===== config.mk =====
export PLATFORM = ihp-sg13g2
export DESIGN_NAME = irq_ctrl_flat
export DESIGN_NICKNAME = d
export VERILOG_FILES = /design/src/rtl/irq_ctrl_if.sv /design/src/rtl/irq_ctrl.sv /design/src/flat_wrapper.sv
export SDC_FILE = /design/constraint.sdc
export NUM_CORES = 1
export LEC_CHECK = 0
export BUFFER_PORTS_ARGS = -buffer_cell sg13g2_buf_2
export CORE_MARGIN = 25
export CORE_UTILIZATION = 42
export DETAILED_ROUTE_END_ITERATION = 8
export GPL_TIMING_DRIVEN = 0
export PLACE_DENSITY_LB_ADDON = 0.05
export SKIP_LAST_GASP = 1
export SLEW_MARGIN = 40
export SYNTH_ARGS = -nofsm -noshare
export SYNTH_HDL_FRONTEND = slang
export SYNTH_SLANG_ARGS = --single-unit

===== constraint.sdc =====
create_clock -name clk -period 1.6 [get_ports clk]
set_clock_uncertainty 0.2 [all_clocks]
set_input_delay 0.16 -clock clk [delete_from_list [all_inputs] [get_ports clk]]
set_output_delay 0.16 -clock clk [all_outputs]
set_load 0.05 [all_outputs]

===== src/rtl/irq_ctrl_if.sv =====
// Register bus between the Bridge and the interrupt controller.
// There is no handshake: WE is a one-cycle write strobe, and every write completes on the edge where WE is high. Dout is combinational from Addr, so there is no backpressure or wait state.
interface irq_ctrl_if;
  logic [31:2] Addr;
  logic        WE;
  logic [31:0] Din;
  logic [31:0] Dout;

  modport master (output Addr, output WE, output Din, input Dout);
  modport slave  (input Addr, input WE, input Din, output Dout);
endinterface


===== src/rtl/irq_ctrl.sv =====
// Fixed-priority interrupt controller: latches and masks device requests, presents one winner on HWInt,
// and sequences the claim / EOI handshake. A watchdog recovers from a handler that never writes EOI.
module irq_ctrl #(
  parameter int N_SRC    = 6,
  parameter int WDOG_CYC = 4096
) (
  input  logic             clk,
  input  logic             reset,
  input  logic [N_SRC-1:0] irq_in,
  irq_ctrl_if.slave        bus,
  output logic [N_SRC-1:0] HWInt
);

  localparam int            CW       = $clog2(WDOG_CYC);
  localparam logic [CW-1:0] CNT_LAST = CW'(WDOG_CYC - 1);

  typedef enum logic [1:0] {
    S_IDLE    = 2'd0,
    S_ASSERT  = 2'd1,
    S_SERVICE = 2'd2
  } state_t;

  state_t           state_q, state_d;
  logic [N_SRC-1:0] pend_q, pend_d;
  logic [N_SRC-1:0] mask_q, mask_d;
  logic [N_SRC-1:0] mode_q, mode_d;
  logic [N_SRC-1:0] prev_q;
  logic [N_SRC-1:0] insvc_q, insvc_d;
  logic [2:0]       cur_id_q, cur_id_d;
  logic [CW-1:0]    cnt_q, cnt_d;
  logic             wdog_q, wdog_d;

  logic [2:0]       off;
  logic             wr_pend, wr_mask, wr_mode, wr_claim, wr_eoi, wr_stat;
  logic [N_SRC-1:0] elig, cur_vec, edge_set, edge_clr;
  logic [2:0]       win_id;
  logic             win_vld;
  logic             claim_ok;
  logic [31:0]      rdata;
  logic             unused_bits;

  assign off      = bus.Addr[4:2];
  assign wr_pend  = bus.WE && (off == 3'd0);
  assign wr_mask  = bus.WE && (off == 3'd1);
  assign wr_mode  = bus.WE && (off == 3'd2);
  assign wr_claim = bus.WE && (off == 3'd3);
  assign wr_eoi   = bus.WE && (off == 3'd4);
  assign wr_stat  = bus.WE && (off == 3'd5);

  // Only some address and data bits are decoded; the others are folded into one signal so that lint does not report them as unused.
  assign unused_bits = ^{bus.Addr, bus.Din};

  assign elig    = pend_q & mask_q & ~insvc_q;
  assign cur_vec = N_SRC'(1) << cur_id_q;

  always_comb begin
    win_id  = '0;
    win_vld = 1'b0;
    for (int i = N_SRC - 1; i >= 0; i--) begin
      if (elig[i]) begin
        win_id  = 3'(i);
        win_vld = 1'b1;
      end
    end
  end

  assign claim_ok = (state_q == S_ASSERT) && wr_claim && (bus.Din[2:0] == cur_id_q);

  // Edge-mode bits are sticky until W1C or claim, and a new edge beats a clear on the same cycle.
  // Level-mode bits simply track the line.
  assign edge_set = irq_in & ~prev_q;
  assign edge_clr = (wr_pend ? bus.Din[N_SRC-1:0] : '0) | (claim_ok ? cur_vec : '0);
  assign pend_d   = (mode_q & (edge_set | (pend_q & ~edge_clr))) | (~mode_q & irq_in);
  assign mask_d   = wr_mask ? bus.Din[N_SRC-1:0] : mask_q;
  assign mode_d   = wr_mode ? bus.Din[N_SRC-1:0] : mode_q;

  always_comb begin
    state_d  = state_q;
    cur_id_d = cur_id_q;
    insvc_d  = insvc_q;
    cnt_d    = cnt_q;
    wdog_d   = wdog_q;
    if (wr_stat && bus.Din[8]) begin
      wdog_d = 1'b0;
    end
    unique case (state_q)
      S_IDLE: begin
        if (win_vld) begin
          state_d  = S_ASSERT;
          cur_id_d = win_id;
        end
      end
      S_ASSERT: begin
        if (claim_ok) begin
          state_d = S_SERVICE;
          insvc_d = insvc_q | cur_vec;
          cnt_d   = '0;
        end else if (!win_vld) begin
          state_d = S_IDLE;
        end else begin
          cur_id_d = win_id;
        end
      end
      S_SERVICE: begin
        if (wr_eoi) begin
          state_d = S_IDLE;
          insvc_d = '0;
        end else if (cnt_q == CNT_LAST) begin
          state_d = S_IDLE;
          insvc_d = '0;
          wdog_d  = 1'b1;
        end else if (cnt_q != '1) begin
          cnt_d = cnt_q + CW'(1);
        end
      end
      default: begin
        state_d = S_IDLE;
      end
    endcase
  end

  always_ff @(posedge clk or posedge reset) begin
    if (reset) begin
      state_q  <= S_IDLE;
      pend_q   <= '0;
      mask_q   <= '0;
      mode_q   <= '0;
      prev_q   <= '0;
      insvc_q  <= '0;
      cur_id_q <= '0;
      cnt_q    <= '0;
      wdog_q   <= 1'b0;
    end else begin
      state_q  <= state_d;
      pend_q   <= pend_d;
      mask_q   <= mask_d;
      mode_q   <= mode_d;
      prev_q   <= irq_in;
      insvc_q  <= insvc_d;
      cur_id_q <= cur_id_d;
      cnt_q    <= cnt_d;
      wdog_q   <= wdog_d;
    end
  end

  always_comb begin
    rdata = '0;
    case (off)
      3'd0:    rdata = 32'(pend_q);
      3'd1:    rdata = 32'(mask_q);
      3'd2:    rdata = 32'(mode_q);
      3'd3:    rdata = {(state_q == S_ASSERT), 28'b0, cur_id_q};
      3'd5:    rdata = {23'b0, wdog_q, 6'b0, state_q};
      default: rdata = '0;
    endcase
  end

  assign bus.Dout = rdata;
  assign HWInt    = (state_q == S_ASSERT) ? cur_vec : '0;

endmodule

===== src/flat_wrapper.sv =====
// flat-port wrapper written by rule: the top's interface ports become plain ports
module irq_ctrl_flat 
#(
  parameter int N_SRC    = 6,
  parameter int WDOG_CYC = 4096
)
  (clk, reset, irq_in, HWInt, bus_Addr, bus_WE, bus_Din, bus_Dout);
  irq_ctrl_if bus_i ();
  input  logic clk;
  input  logic reset;
  input  logic [N_SRC-1:0] irq_in;
  output logic [N_SRC-1:0] HWInt;
  input wire logic [$bits(bus_i.Addr)-1:0] bus_Addr;
  input wire logic [$bits(bus_i.WE)-1:0] bus_WE;
  input wire logic [$bits(bus_i.Din)-1:0] bus_Din;
  output wire logic [$bits(bus_i.Dout)-1:0] bus_Dout;
  assign bus_i.Addr = bus_Addr;
  assign bus_i.WE = bus_WE;
  assign bus_i.Din = bus_Din;
  assign bus_Dout = bus_i.Dout;
  irq_ctrl #(.N_SRC(N_SRC), .WDOG_CYC(WDOG_CYC)) u_core (.clk(clk), .reset(reset), .irq_in(irq_in), .bus(bus_i), .HWInt(HWInt));
endmodule

* Yosys cells after proc, flatten, opt, wreduce, memory -nomap -nowiden
Index checks and enable logic that the tools add are counted.
** Storage, ports and cells
- Flip-flop bits (word level) :: 48
- Input bits :: 71
- Output and inout port bits :: 38
- Logic and storage cells :: 98
** Cells by class
- $add $sub $neg :: 1
- Equality and inequality tests :: 18
- Shifts and indexed selects :: 1
- Mux-type cells :: 38
- Bitwise logic cells :: 14
- Reduce and logical (&&, ||, !) cells :: 17
** Operators with widths (count)
- $pmux 32 s5 :: 1
- $mux 12 :: 4
- $and 6x6->6 :: 6
- $mux 6 :: 6
- $mux 3 :: 8
- $not 6->6 :: 4
- $or 6x6->6 :: 4
- $pmux 12 s2 :: 1
- $add 12x1->12 const B :: 1
- $eq 12x12->1 const B :: 1
- $ne 12x12->1 const B :: 1
- $pmux 6 s2 :: 1
- $mux 1 :: 10
- $mux 2 :: 5
- $logic_and 1x1->1 :: 9
- $eq 3x2->1 const B :: 2
- $eq 3x3->1 const B :: 2
- $ne 2x1->1 const B :: 3
- $ne 2x2->1 const B :: 3
- $pmux 2 s3 :: 1
- $pmux 3 s2 :: 1
- $reduce_and 3->1 :: 2
- $shl 1x3->6 const A :: 1
- $reduce_and 5->1 :: 1
- other kinds (10) :: 11

* Depth between registers and ports, before layout
Gate-level depths: netlist of the first run.
- Depth after elaboration :: 11
- Mapped depth :: 7
- Gate-level depth less buffers :: 5

* Worst setup path after synthesis of the first run
OpenSTA, ideal clock, no wires.
- Path kind :: register -> register
- From :: reg u_core.cnt_q[0]
- To :: reg u_core.cnt_q[10]
- Setup time :: 129 ps
- Arrival time :: 1105 ps
- Data required time :: 1271 ps
- Path slack :: 166 ps
- Cell stages (with the launch flop) :: 8
- Path buffers :: 2
- Clock period less this slack :: 1434 ps
- Cell sequence :: dfrbpq_1 -> and4_1 -> buf_8 -> nand4_1 -> a22oi_1 -> buf_4 -> o21ai_1 -> o21ai_1
** Between the ends
- Longest elaborated chain between the ends :: 5
- Elaborated cells between the ends (all ways) :: 10
- Those cells by class :: 1 x add/sub; 4 x eq/ne; 4 x mux; 1 x reduce/logical
** Ends and longest elaborated chain
- start, declared :: RTL line irq_ctrl.sv:30 : logic [CW-1:0] cnt_q, cnt_d;
- start signal, assigned :: RTL line irq_ctrl.sv:141 : cnt_q <= cnt_d;
- $add 12x1->12 :: RTL line irq_ctrl.sv:113 : cnt_d = cnt_q + CW'(1);
- $mux 12 :: RTL line irq_ctrl.sv:112 : end else if (cnt_q != '1) begin
- $mux 12 :: RTL line irq_ctrl.sv:108 : end else if (cnt_q == CNT_LAST) begin
- $mux 12 :: RTL line irq_ctrl.sv:105 : if (wr_eoi) begin
- $pmux 12 s2 :: RTL line irq_ctrl.sv:86 : unique case (state_q)
Parallel ways exist; a longest one is shown, timed or not. The select of a mux whose other input is x is not followed.
A chain may end at the register's enable or synchronous reset.

* Final worst setup path of the first run
- From :: in bus_Addr[0]
- To :: out bus_Dout[0]
** Between the ends
- Longest elaborated chain between the ends :: 2
- Elaborated cells between the ends (all ways) :: 6
- Those cells by class :: 4 x eq/ne; 1 x mux; 1 x reduce/logical
** Ends and longest elaborated chain
- start, declared :: RTL line flat_wrapper.sv:13 : input wire logic [$bits(bus_i.Addr)-1:0] bus_Addr;
- $eq 3x3->1 (tied with other cells) :: RTL line irq_ctrl.sv:148 : case (off)
- $pmux 32 s5 (*) :: RTL line irq_ctrl.sv:148
- end, declared :: RTL line flat_wrapper.sv:16 : output wire logic [$bits(bus_i.Dout)-1:0] bus_Dout;
Mark *: on every way between the ends. The rest lies on a longest branch, timed or not.

==> flow_summary.rst, run 1 <==
.. list-table::
   :header-rows: 1

   * - Metric
     - Value
   * - Run status
     - completed
   * - Pre-Repair DR Iteration Count
     - 4
   * - Placement Cell Area
     - 0.00531 sq mm
   * - Crit path largest cell delay
     - 0.26 ns
   * - Syn Inst Count
     - 291
   * - Total Nets Final
     - 461
   * - Final design area excluding fillers
     - 0.00572 sq mm
   * - Maximum fanout along the worst path
     - 8
   * - Post-layout worst setup margin
     - 0.0742 ns
   * - Post-route fraction of the period consumed by the critical path
     - 95.4%
   * - Metal4 WL
     - 283 um
   * - Category of the worst setup path launch point
     - input pin
   * - Pwr Density
     - 569 mW/mm^2
   * - Sequential group share of total power
     - 60.6%
   * - Syn_area_per_cell
     - 16.3 sq um
   * - Overall track demand over capacity in global routing
     - 5.78%
   * - Area share of the leading cell type in the synthesized netlist
     - 49.7%
   * - Final HPWL DP
     - 7900 um
   * - Worst reg2reg path depth
     - 8
   * - CTS root buf
     - buf_4
   * - Sw Share
     - 26.3%
   * - Synth area leader
     - dfrbpq_1
   * - Pin count of the biggest net entering global routing
     - 9
   * - Slowest cell on the critical path
     - buf_1
   * - Pins over their fanout limit
     - 0
   * - Global-route wire length before repair
     - 15,300 um
   * - Worst EP arrival
     - 1.17 ns
   * - Logic depth of the worst path, buffers included
     - 7
   * - Max Slew Vio Count
     - 0
   * - Sinks on the clock net
     - 48
   * - Register bit count reported by yosys
     - 48
   * - Cell-internal power
     - 2.40 mW
   * - Width of the die
     - 156 um
   * - Area of the die
     - 0.0244 sq mm
   * - Commonest non-fill, non-tap cell in the layout
     - buf_1
   * - Initial antenna violation count
     - 0
   * - Final weighted congestion in routability-driven placement
     - 0.488
   * - Via count of the first global-routing pass
     - 2,254
   * - Total via count in the routed design
     - 2,176
   * - Post-CTS clock slew at the launch and capture registers of the worst setup and hold paths
     - 0.05 ns
   * - Worst hold margin
     - 0.0108 ns
   * - DRT Metal2 WL
     - 5850 um
   * - Area of the core
     - 0.0108 sq mm
   * - Metal3 Wirelength
     - 3890 um
   * - Total Power Consumption
     - 3.26 mW
   * - Worst hold start
     - bus_WE
   * - Critical path class
     - input pin to output port
   * - Crit-path leading delay family
     - buffers and inverters
   * - Setup TNS
     - 0 ns
   * - Dpl cells
     - 363
   * - Num tapcells
     - 0
   * - Post-layout instance count excluding filler cells
     - 388
   * - Number of hold violations in the final report
     - 0
   * - Clock share of power
     - 14.4%
   * - CTS buffer count
     - 9
   * - R2r setup slk
     - 0.13 ns
   * - Number of violations reported at the end of detailed-routing iteration 0
     - 141
   * - Start of the worst register-to-register path
     - u_core.cnt_q[3]
   * - Total overflow reported by the global router
     - 0
   * - Required @ worst endpoint
     - 1.24 ns
   * - Number of buffers inserted by port buffering
     - 32
   * - Cell count of the worst hold path
     - 4
   * - Netlist Area Pre-Place
     - 0.00473 sq mm
   * - Worst relative slew slack
     - 83.8%
   * - Post-layout minimum cycle time
     - 1.53 ns
   * - Worst-path cell chain
     - buf_2 -> buf_1 -> buf_1 -> and2_1 -> a22oi_1 -> o21ai_1 -> buf_2
   * - Initial standard-cell utilization of the core
     - 43.9%
   * - Net load switching power
     - 0.856 mW
   * - Leakage
     - 340 nW
   * - Pin slew with the least headroom to its limit
     - 0.405 ns
   * - Top library cells by usage in the layout, fill and taps aside
     - buf_1, dfrbpq_1, buf_2
   * - Signed area change from the synthesized netlist to the final layout
     - 21.0%
   * - Worst reg2reg path endpoint
     - u_core.cnt_q[8]
   * - Height of the chip
     - 156 um
   * - Number of rows in the core area
     - 27
   * - Unique cell type count in the Yosys netlist
     - 30
   * - Ratio of cells with drive above 1 in the final layout
     - 14.7%
   * - Worst-Skew Late Latency
     - 0.23 ns
   * - Core occupancy in the finished layout
     - 53.1%
   * - Highest signal layer in the routed design
     - Metal5
   * - Average routed wire per standard cell
     - 25.9 um
   * - Peak VDD IR
     - 4.65 mV
   * - Endpoint, Worst Hold
     - u_core.wdog_q
   * - Clock tree from TritonCTS
     - done
   * - Achievable frequency
     - 655 MHz
   * - Number of max-cap violations
     - 0
   * - Via count normalized by instance count
     - 5.61
   * - Number of antenna diodes
     - 0
   * - Most area-consuming cells after synthesis
     - dfrbpq_1, mux2_1, buf_1
   * - RSZ-0062 raised after global routing
     - yes
   * - Post-synthesis sequential area ratio
     - 49.7%
   * - Top-Level Pins
     - 109
   * - Maximum count of clock buffers along a single path
     - 2
   * - DRC violations left
     - 0
   * - Antenna-violating nets left
     - 0
   * - Count of yosys warnings during synthesis
     - 1
   * - Layout filler cell count
     - 640
   * - # setup viols final
     - 0
   * - Part of the total power dissipated in combinational logic
     - 25.0%
   * - Post-placement worst setup slack
     - -0.314 ns
   * - Count of buffer and inverter cells on the critical path
     - 4
   * - Min-Delay Path Class
     - input pin to flop
   * - H-Tree Depth
     - 3
   * - Category of the worst setup path capture point
     - output port
   * - Final Routed Wirelength
     - 10,000 um
power by group through the flow:
stage	Clock (mW)	Sequential [mW]	Combinational [mW]
final	0.468	1.97	0.815
after global routing	0.536	1.99	0.886
after CTS	0.483	1.97	0.806
after detailed placement	0	1.99	0.776
after global placement	0	1.99	0.751
after floorplan	0	1.96	0.578
worst max path at each step:
| stage | slack [ns] | startpoint | endpoint |
|---|---|---|---|
| floorplan | 0.17 | u_core.cnt_q[0] | u_core.cnt_q[10] |
| global placement | -0.24 | reset | u_core.pend_q[0] |
| detailed placement | -0.31 | bus_Addr[1] | u_core.cnt_q[9] |
| CTS | 0.03 | u_core.cur_id_q[2] | u_core.cnt_q[8] |
| global route | -0.006 | u_core.state_q[1] | u_core.cnt_q[10] |
| finish | 0.07 | bus_Addr[0] | bus_Dout[0] |
worst register-to-register path, delay by kind of cell (launching register included):
| family | cells | stage delay (ns) |
|---|---|---|
| buffers and inverters | 3 | 0.38 |
| AND/OR/NAND/NOR | 4 | 0.49 |
| flip-flops | 1 | 0.21 |
| AO/OA/AOI/OAI | 1 | 0.07 |
final cells by class:
cell class | instances | area [sq um] | share of cell area [%]
Clock buffer | 9 | 131 | 2.28
Multi-Input combinational cell | 187 | 1990 | 34.8
Sequential cell | 48 | 2360 | 41.2
Inverter | 17 | 92.5 | 1.62
Tie cell | 24 | 174 | 3.04
Timing Repair Buffer | 65 | 668 | 11.7
Buffer | 38 | 310 | 5.42
state kept, by name, indices dropped and copies added, names as in the netlist:
register         flops
u_core.state_q       2
u_core.cur_id_q      3
u_core.pend_q        6
u_core.wdog_q        1
u_core.insvc_q       6
u_core.mode_q        6
u_core.prev_q        6
u_core.cnt_q        12
u_core.mask_q        6
synth_stat cells (all sizes together):
cell and n:
a21oi 22, or4 1, nand2b 4, or2 2, and2 7, dfrbpq 48
inv 17, tielo 1, nand2 23, and3 3, nand3 12, a21o 7
nor3 4, nand3b 9, buf 38, nor4 4, a22oi 11, xnor2 1
mux4 1, and4 2, mux2 18, nand4 3, nor2b 10, a221oi 2
o21ai 25, nor2 14, xor2 2
layer usage:
layer	track usage [%]	vias up
Metal1	-	1194
Metal2	15.9	953
Metal3	8.17	27
Metal4	0	2
Metal5	0	-
kinds of logic after synthesis:
group | count (synthesis) | share of synthesized area, %
xor gates and xnor gates | 3 | 0.921
AOI/OAI and AO/OA | 67 | 14.0
and+or+nand+nor | 98 | 19.0
muxes | 19 | 7.71
buffers and inverters | 55 | 8.52
other | 1 | 0.153
DFF | 48 | 49.7
repair_timing:
action                                 in CTS  in global routing
endpoints found under the hold margin      25                  0
hold buffers                               13                  0
setup buffers                               2                  2
setup endpoints to repair                  26                 25
pin swaps                                   2                  3
resized for setup                           4                  8
(Power assumes the default switching activity.)
==> run 2: changes to the inputs <==
--- a/config.mk
+++ b/config.mk
@@ -8,9 +8,10 @@
 export BUFFER_PORTS_ARGS = -buffer_cell sg13g2_buf_2
 export CORE_MARGIN = 25
 export CORE_UTILIZATION = 42
+export CTS_BUF_LIST = sg13g2_buf_4 sg13g2_buf_8 sg13g2_buf_16
 export DETAILED_ROUTE_END_ITERATION = 8
 export GPL_TIMING_DRIVEN = 0
-export PLACE_DENSITY_LB_ADDON = 0.05
+export PLACE_DENSITY_LB_ADDON = 0.1
 export SKIP_LAST_GASP = 1
 export SLEW_MARGIN = 40
 export SYNTH_ARGS = -nofsm -noshare
==> constraint.sdc (replaced) <==
create_clock -name clk -period 1.6 [get_ports clk]
set_clock_uncertainty 0.2 [all_clocks]
set_input_delay 0.16 -clock clk [delete_from_list [all_inputs] [get_ports clk]]
set_output_delay 0.16 -clock clk [all_outputs]
set_load 0.01 [all_outputs]
==> run 2 against run 1 <==
Critical endpoint is now u_core.cnt_q[3]. Largest cell class unchanged. Highest routed layer is now Metal4. Utilization down 0.10 points. Combinational power fell by 19%. Total power is 4.3% lower. Routed wire length increased by 3.1%. Critical path type is now input pin to flop. Setup slack worse by 0.046 ns. Clock power increased by 3%. Non-clock buffer count shrank 2.
==> flow_summary.rst, run 2 (same netlist as run 1, synthesis figures left out) <==
.. list-table::
   :header-rows: 1

   * - Metric
     - Value
   * - Run status
     - completed (unchanged)
   * - Initial standard-cell utilization of the core
     - 43.9% (unchanged)
   * - Total Power Consumption
     - 3.12 mW (was 3.26 mW)
   * - Final Routed Wirelength
     - 10,400 um (was 10,000 um)
   * - Required @ worst endpoint
     - 1.52 ns (was 1.24 ns)
   * - Sinks on the clock net
     - 48 (unchanged)
   * - Metal3 Wirelength
     - 5030 um (was 3890 um)
   * - Total Nets Final
     - 459 (was 461)
   * - Leakage
     - 341 nW (was 340 nW)
   * - Start of the worst register-to-register path
     - u_core.cur_id_q[2] (was u_core.cnt_q[3])
   * - Clock tree from TritonCTS
     - done (unchanged)
   * - Endpoint, Worst Hold
     - u_core.wdog_q (unchanged)
   * - Pin slew with the least headroom to its limit
     - 0.537 ns (was 0.405 ns)
   * - Number of violations reported at the end of detailed-routing iteration 0
     - 165 (was 141)
   * - Min-Delay Path Class
     - input pin to flop (unchanged)
   * - Maximum count of clock buffers along a single path
     - 2 (unchanged)
   * - Register name with the most flops
     - u_core.cnt_q (unchanged)
   * - Pre-Repair DR Iteration Count
     - 4 (unchanged)
   * - Final weighted congestion in routability-driven placement
     - 0.518 (was 0.488)
   * - Number of buffers inserted by port buffering
     - 32 (unchanged)
   * - Pin count of the biggest net entering global routing
     - 9 (unchanged)
   * - Signed area change from the synthesized netlist to the final layout
     - 20.8% (was 21.0%)
   * - Number of hold violations in the final report
     - 0 (unchanged)
   * - CTS root buf
     - buf_4 (unchanged)
   * - Worst reg2reg path depth
     - 9 (was 8)
   * - Peak VDD IR
     - 6.39 mV (was 4.65 mV)
   * - Worst EP arrival
     - 1.49 ns (was 1.17 ns)
   * - Post-route fraction of the period consumed by the critical path
     - 98.2% (was 95.4%)
   * - Max Slew Vio Count
     - 0 (unchanged)
   * - Setup TNS
     - 0 ns (unchanged)
   * - Initial antenna violation count
     - 0 (unchanged)
   * - Flip-flop count of the largest register after layout
     - 12 (unchanged)
   * - Sequential cell area
     - 0.00236 sq mm (about the same)
   * - Ratio of cells with drive above 1 in the final layout
     - 13.7% (was 14.7%)
   * - Number of rows in the core area
     - 27 (unchanged)
   * - Worst hold start
     - bus_WE (unchanged)
   * - Count of buffer and inverter cells on the critical path
     - 4 (unchanged)
   * - Worst relative slew slack
     - 78.6% (was 83.8%)
   * - DRC violations left
     - 0 (unchanged)
   * - Post-CTS clock slew at the launch and capture registers of the worst setup and hold paths
     - 0.05 ns (about the same)
   * - Via count normalized by instance count
     - 5.81 (was 5.61)
   * - Metal4 WL
     - 113 um (was 283 um)
   * - R2r setup slk
     - 0.07 ns (was 0.13 ns)
   * - DRT Metal2 WL
     - 5220 um (was 5850 um)
   * - Overall track demand over capacity in global routing
     - 6.04% (was 5.78%)
   * - Worst reg2reg path endpoint
     - u_core.cnt_q[3] (was u_core.cnt_q[8])
   * - Via count of the first global-routing pass
     - 2,497 (was 2,254)
   * - Multi-input gate area
     - 0.00200 sq mm (was 0.00199 sq mm)
   * - # setup viols final
     - 0 (unchanged)
   * - Width of the die
     - 156 um (unchanged)
   * - H-Tree Depth
     - 3 (unchanged)
   * - Worst-path cell chain
     - dlygate4sd3_1 -> buf_2 -> xor2_1 -> nor4_2 -> a22oi_1 -> buf_1 -> buf_1 -> or4_2 -> nand2_1 (was buf_2 -> buf_1 -> buf_1 -> and2_1 -> a22oi_1 -> o21ai_1 -> buf_2)
   * - Pins over their fanout limit
     - 0 (unchanged)
   * - Global-route wire length before repair
     - 16,500 um (was 15,300 um)
   * - Critical path class
     - input pin to flop (was input pin to output port)
   * - Category of the worst setup path launch point
     - input pin (unchanged)
   * - Area of the core
     - 0.0108 sq mm (unchanged)
   * - Achievable frequency
     - 636 MHz (was 655 MHz)
   * - Top-Level Pins
     - 109 (unchanged)
   * - Total via count in the routed design
     - 2,244 (was 2,176)
   * - Slowest cell on the critical path
     - dlygate4sd3_1 (was buf_1)
   * - Commonest non-fill, non-tap cell in the layout
     - buf_1 (unchanged)
   * - Average routed wire per standard cell
     - 26.8 um (was 25.9 um)
   * - Top library cells by usage in the layout, fill and taps aside
     - buf_1, dfrbpq_1, buf_2 (unchanged)
   * - Critical path's most frequent cell
     - buf_1
   * - Height of the chip
     - 156 um (unchanged)
   * - Area of the die
     - 0.0244 sq mm (unchanged)
   * - Cell count of the worst hold path
     - 4 (unchanged)
   * - Post-layout minimum cycle time
     - 1.57 ns (was 1.53 ns)
   * - Final HPWL DP
     - 7840 um (was 7900 um)
   * - Layout filler cell count
     - 632 (was 640)
   * - Antenna-violating nets left
     - 0 (unchanged)
   * - Total overflow reported by the global router
     - 0 (unchanged)
   * - Number of max-cap violations
     - 0 (unchanged)
   * - Category of the worst setup path capture point
     - flop (was output port)
   * - Crit path largest cell delay
     - 0.36 ns (was 0.26 ns)
   * - Crit-path leading delay family
     - buffers and inverters (unchanged)
   * - CTS buffer count
     - 9 (unchanged)
   * - Worst-Skew Late Latency
     - 0.23 ns (about the same)
   * - Number of antenna diodes
     - 0 (unchanged)
   * - Maximum fanout along the worst path
     - 4 (was 8)
   * - Pwr Density
     - 546 mW/mm^2 (was 569 mW/mm^2)
   * - Num tapcells
     - 0 (unchanged)
-- run 2: cell types whose count changed in the layout (fill, tap and decap cells not counted), sizes merged --
cell and delta:
dlygate4sd3 -1, buf -2, dlygate4sd2 +1
-- run 2: repair_timing --
| item | 4_1_cts | 5_1_grt |
|---|---|---|
| gates resized for setup | 3 | 8 |
| setup endpoints to repair | 24 | 25 |
| cloned | 0 | 0 |
| setup buffers | 2 | 2 |
| pin swaps | 3 | 6 |
| hold endpoints to repair | 25 | 0 |
| hold buffers | 13 | 0 |
-- run 2: how the worst max path moves through the flow --
stage	start	endpoint	slack [ns]	depth (start not counted)
final	bus_Din[0]	u_core.cnt_q[3]	0.03	9
after global routing	u_core.cnt_q[2]	u_core.cnt_q[7]	-0.01	8
after CTS	u_core.cnt_q[0]	u_core.insvc_q[1]	0.007	6
after detailed placement	bus_Addr[1]	u_core.pend_q[0]	-0.32	6
after global placement	reset	u_core.cnt_q[2]	-0.25	2
after floorplan	u_core.cnt_q[0]	u_core.cnt_q[10]	0.17	7
-- run 2: per-layer routing --
layer   vias up  part of all wire, %  track usage, %
Metal3       28                   49            10.3
Metal4        0                  1.1               0
Metal2     1024                   50            14.2
Metal1     1192                    -               -
Metal5        -                    0               0
-- run 2: report_power, final --
part / internal, mW / switching [mW] / total, mW
combinational: 0.324 / 0.339 / 0.664
clock: 0.208 / 0.275 / 0.483
sequential: 1.87 / 0.100 / 1.97
total: 2.40 / 0.715 / 3.12
-- run 2: final cells by class --
type                    count  area share, %
multi-input cells         187           34.9
flip-flops and latches     48           41.2
plain buffers              37           5.30
repair buffers             64           11.6
inverters                  17           1.62
tie cells                  24           3.05
clock buffers               9           2.29
-- run 2: tightest hold or removal path: cells and delay by family --
kind	cells	cell delay, ns
compound gates	1	0.04
buf+inv	1	0.08
simple gates	2	0.11
-- run 2: through the flow --
stage / setup slack, ns / hold WS (ns) / std cells / utilization, % / cell area, sq um
2_1_floorplan: 0.166 / -0.00777 / 314 / - / 4900
3_3_place_gp: -0.247 / 0.0573 / 346 / 48.1 / 5190
3_5_place_dp: -0.323 / 0.0580 / 362 / 49.2 / 5300
4_1_cts: 0.00745 / 0.00516 / 386 / 52.7 / 5680
5_1_grt: -0.0135 / 0.00914 / 386 / 53.0 / 5710
6_report: 0.0285 / 0.0148 / 386 / 53.0 / 5710
==> run 3: changes to the inputs <==
--- a/config.mk
+++ b/config.mk
@@ -5,6 +5,7 @@
 export SDC_FILE = /design/constraint.sdc
 export NUM_CORES = 1
 export LEC_CHECK = 0
+export ABC_AREA = 1
 export BUFFER_PORTS_ARGS = -buffer_cell sg13g2_buf_2
 export CORE_MARGIN = 25
 export CORE_UTILIZATION = 42
==> run 3 against run 2 <==
The flow now finishes with violations (setup timing). Final cell count grew 23%. Area after synthesis grew 4.1%. Final area increased by 9.1%. Clock power fell by 0.8%. Synthesized cell count rose by 22%. Critical path type is now flop to flop. Largest cell class unchanged.
==> flow_summary.rst, run 3 <==
.. list-table::
   :header-rows: 1

   * - Metric
     - Value
   * - Run status
     - finished, violations left (was completed)
   * - Violations in the final reports
     - setup timing
   * - Number of rows in the core area
     - 28 (was 27)
   * - Syn Inst Count
     - 356 (was 291)
   * - Via count of the first global-routing pass
     - 2,683 (was 2,497)
   * - Metal3 Wirelength
     - 4490 um (was 5030 um)
   * - Antenna-violating nets left
     - 0 (unchanged)
   * - Total Nets Final
     - 548 (was 459)
   * - Worst reg2reg path depth
     - 12 (was 9)
   * - Top-Level Pins
     - 109 (unchanged)
   * - Clock tree from TritonCTS
     - done (unchanged)
   * - Post-route fraction of the period consumed by the critical path
     - 103% (was 98.2%)
   * - Area of the die
     - 0.0250 sq mm (was 0.0244 sq mm)
   * - Post-layout minimum cycle time
     - 1.64 ns (was 1.57 ns)
   * - CTS buffer count
     - 9 (unchanged)
   * - Required @ worst endpoint
     - 1.52 ns (about the same)
   * - Number of antenna diodes
     - 0 (unchanged)
   * - Final Routed Wirelength
     - 11,100 um (was 10,400 um)
   * - Number of max-cap violations
     - 0 (unchanged)
   * - Endpoint, Worst Hold
     - u_core.pend_q[2] (was u_core.wdog_q)
   * - Initial antenna violation count
     - 0 (unchanged)
   * - Sinks on the clock net
     - 48 (unchanged)
   * - Unique cell type count in the Yosys netlist
     - 22 (was 30)
   * - Min-Delay Path Class
     - input pin to flop (unchanged)
   * - Category of the worst setup path launch point
     - flop (was input pin)
   * - Flip-flop count of the largest register after layout
     - 12 (unchanged)
   * - Final HPWL DP
     - 8440 um (was 7840 um)
   * - Height of the chip
     - 158 um (was 156 um)
   * - Setup TNS
     - -0.221 ns (was 0 ns)
   * - # setup viols final
     - 12 (was 0)
   * - Most area-consuming cells after synthesis
     - dfrbpq_1, nand2_1, nand3_1 (was dfrbpq_1, mux2_1, buf_1)
   * - Number of violations reported at the end of detailed-routing iteration 0
     - 186 (was 165)
   * - Average routed wire per standard cell
     - 23.4 um (was 26.8 um)
   * - Most common library cells after synthesis
     - nand2_1, dfrbpq_1, nand3_1, inv_1, nor2_1 (was dfrbpq_1, buf_1, o21ai_1, nand2_1, a21oi_1)
   * - Maximum count of clock buffers along a single path
     - 2 (unchanged)
   * - Worst-Skew Late Latency
     - 0.24 ns (was 0.23 ns)
   * - Num tapcells
     - 0 (unchanged)
   * - Max Slew Vio Count
     - 0 (unchanged)
   * - Total via count in the routed design
     - 2,614 (was 2,244)
   * - Pin slew with the least headroom to its limit
     - 0.518 ns (was 0.537 ns)
   * - Final weighted congestion in routability-driven placement
     - 0.534 (was 0.518)
   * - Start of the worst register-to-register path
     - u_core.cnt_q[1] (was u_core.cur_id_q[2])
   * - Count of yosys warnings during synthesis
     - 1 (unchanged)
   * - Syn_area_per_cell
     - 13.8 sq um (was 16.3 sq um)
   * - Global-route wire length before repair
     - 17,300 um (was 16,500 um)
   * - Synth area leader
     - dfrbpq_1 (unchanged)
   * - H-Tree Depth
     - 3 (unchanged)
   * - Worst reg2reg path endpoint
     - u_core.insvc_q[5] (was u_core.cnt_q[3])
   * - Netlist Area Pre-Place
     - 0.00492 sq mm (was 0.00473 sq mm)
   * - Register name with the most flops
     - u_core.cnt_q (unchanged)
   * - CTS root buf
     - buf_4 (unchanged)
   * - Initial standard-cell utilization of the core
     - 43.3% (was 43.9%)
   * - Ratio of cells with drive above 1 in the final layout
     - 17.5% (was 13.7%)
   * - Width of the die
     - 158 um (was 156 um)
   * - Worst relative slew slack
     - 79.4% (was 78.6%)
   * - Worst EP arrival
     - 1.56 ns (was 1.49 ns)
   * - Cell count of the worst hold path
     - 4 (unchanged)
   * - DRT Metal2 WL
     - 6190 um (was 5220 um)
   * - Signed area change from the synthesized netlist to the final layout
     - 26.6% (was 20.8%)
   * - Post-placement worst setup slack
     - -0.547 ns (was -0.323 ns)
   * - RSZ-0062 raised after global routing
     - yes
   * - Core occupancy in the finished layout
     - 54.8% (was 53.0%)
   * - Worst hold start
     - bus_Din[2] (was bus_WE)
   * - DRC violations left
     - 0 (unchanged)
   * - Most numerous cell in the Yosys netlist
     - nand2_1 (was dfrbpq_1)
   * - Top FF cell, synth
     - dfrbpq_1 (unchanged)
   * - Number of buffers inserted by port buffering
     - 31 (was 32)
   * - Pwr Density
     - 475 mW/mm^2 (was 546 mW/mm^2)
   * - Post-layout worst setup margin
     - -0.0413 ns (was 0.0285 ns)
   * - Category of the worst setup path capture point
     - flop (unchanged)
   * - Total overflow reported by the global router
     - 0 (unchanged)
   * - Overall track demand over capacity in global routing
     - 6.27% (was 6.04%)
   * - Pin count of the biggest net entering global routing
     - 9 (unchanged)
   * - Number of hold violations in the final report
     - 0 (unchanged)
   * - Critical path class
     - flop to flop (was input pin to flop)
   * - R2r setup slk
     - -0.04 ns (was 0.07 ns)
   * - Peak VDD IR
     - 4.72 mV (was 6.39 mV)
   * - Metal4 WL
     - 455 um (was 113 um)
   * - Pins over their fanout limit
     - 0 (unchanged)
   * - Post-CTS clock slew at the launch and capture registers of the worst setup and hold paths
     - 0.04 ns (was 0.05 ns)
   * - Via count normalized by instance count
     - 5.50 (was 5.81)
   * - Top library cells by usage in the layout, fill and taps aside
     - nand2_1, buf_1, nand3_1 (was buf_1, dfrbpq_1, buf_2)
   * - Highest signal layer in the routed design
     - Metal4 (unchanged)
   * - Commonest non-fill, non-tap cell in the layout
     - nand2_1 (was buf_1)
   * - Worst hold margin
     - 0.0272 ns (was 0.0148 ns)
   * - Maximum fanout along the worst path
     - 8 (was 4)
   * - Post-synthesis sequential area ratio
     - 47.8% (was 49.7%)
   * - Leakage
     - 348 nW (was 341 nW)
   * - Area of the core
     - 0.0114 sq mm (was 0.0108 sq mm)
   * - Area share of the leading cell type in the synthesized netlist
     - 47.8% (was 49.7%)
   * - Register bit count reported by yosys
     - 48 (unchanged)
   * - Achievable frequency
     - 609 MHz (was 636 MHz)
   * - Pre-Repair DR Iteration Count
     - 4 (unchanged)
-- run 3: cell count changes after synthesis, sizes merged, moves of 6 or more --
cell	previous run	this run
nand2	23	90
mux2	18	0
a21oi	22	9
nand3b	9	1
inv	17	35
a22oi	11	5
nor3	4	17
nor2b	10	3
and2	7	0
nand3	12	48
nor2	14	33
a21o	7	0
-- run 3: critical path, stage by stage, from the launching register on --
cell and delay [ns]:
dfrbpq_2 0.20, nand2_2 0.07, nor3_2 0.10, nand4_1 0.20
nor3_2 0.12, nand4_1 0.16, nand2_2 0.08, buf_8 0.09
buf_16 0.07, buf_16 0.06, buf_16 0.06, nand3_1 0.07
nand2_1 0.05
-- run 3: worst max-delay path by stage --
stage / to / slack (ns) / from
finish: u_core.insvc_q[5] / -0.04 / u_core.cnt_q[1]
global route: u_core.cnt_q[8] / -0.13 / u_core.cnt_q[1]
CTS: u_core.insvc_q[5] / -0.05 / u_core.cnt_q[0]
detailed placement: u_core.insvc_q[5] / -0.55 / u_core.cnt_q[0]
global placement: u_core.mask_q[0] / -0.25 / reset
floorplan: u_core.insvc_q[0] / 0.12 / u_core.cnt_q[0]
-- run 3: cell type report --
type	instances	area, sq um
Fill cell	688	5150
Sequential cell	48	2360
Multi-Input combinational cell	238	2090
Timing Repair Buffer	87	969
Buffer	34	321
Inverter	35	191
Tie cell	24	174
Clock buffer	9	131
-- run 3: layer usage --
layer / vias up / track usage (%)
Metal2: 1158 / 16.6
Metal3: 66 / 9.11
Metal5: - / 0
Metal1: 1390 / -
Metal4: 0 / 0.297
-- run 3: power by group --
part / switching (mW) / internal, mW
Combinational: 0.312 / 0.228
Sequential: 0.101 / 1.84
Clock: 0.271 / 0.207
-- run 3: cells by family (layout without fill, tap and decap cells) --
family / count (synthesis) / after routing / share of synthesized area (%)
AO/OA/AOI/OAI: 37 / 37 / 7.00
XOR/XNOR: 3 / 3 / 0.885
buffers and inverters: 69 / 165 / 10.4
flip-flops: 48 / 48 / 47.8
other: 1 / 24 / 0.147
AND/OR/NAND/NOR: 198 / 198 / 33.8
-- run 3: through the flow --
step                      cells  instance area (sq um)  power (mW)
after global routing        475                   6230        3.11
after CTS                   471                   6170        2.96
after detailed placement    428                   5500        2.44
after floorplan             379                   5090        2.25
after global placement      410                   5370        2.44
final                       475                   6230        2.96
-- run 3: repair_timing --
action / CTS / global route
endpoints found under the hold margin: 25 / 0
setup endpoints to repair: 27 / 27
setup buffers: 27 / 9
resized for setup: 21 / 10
pin swaps: 18 / 7
hold buffers: 14 / 0
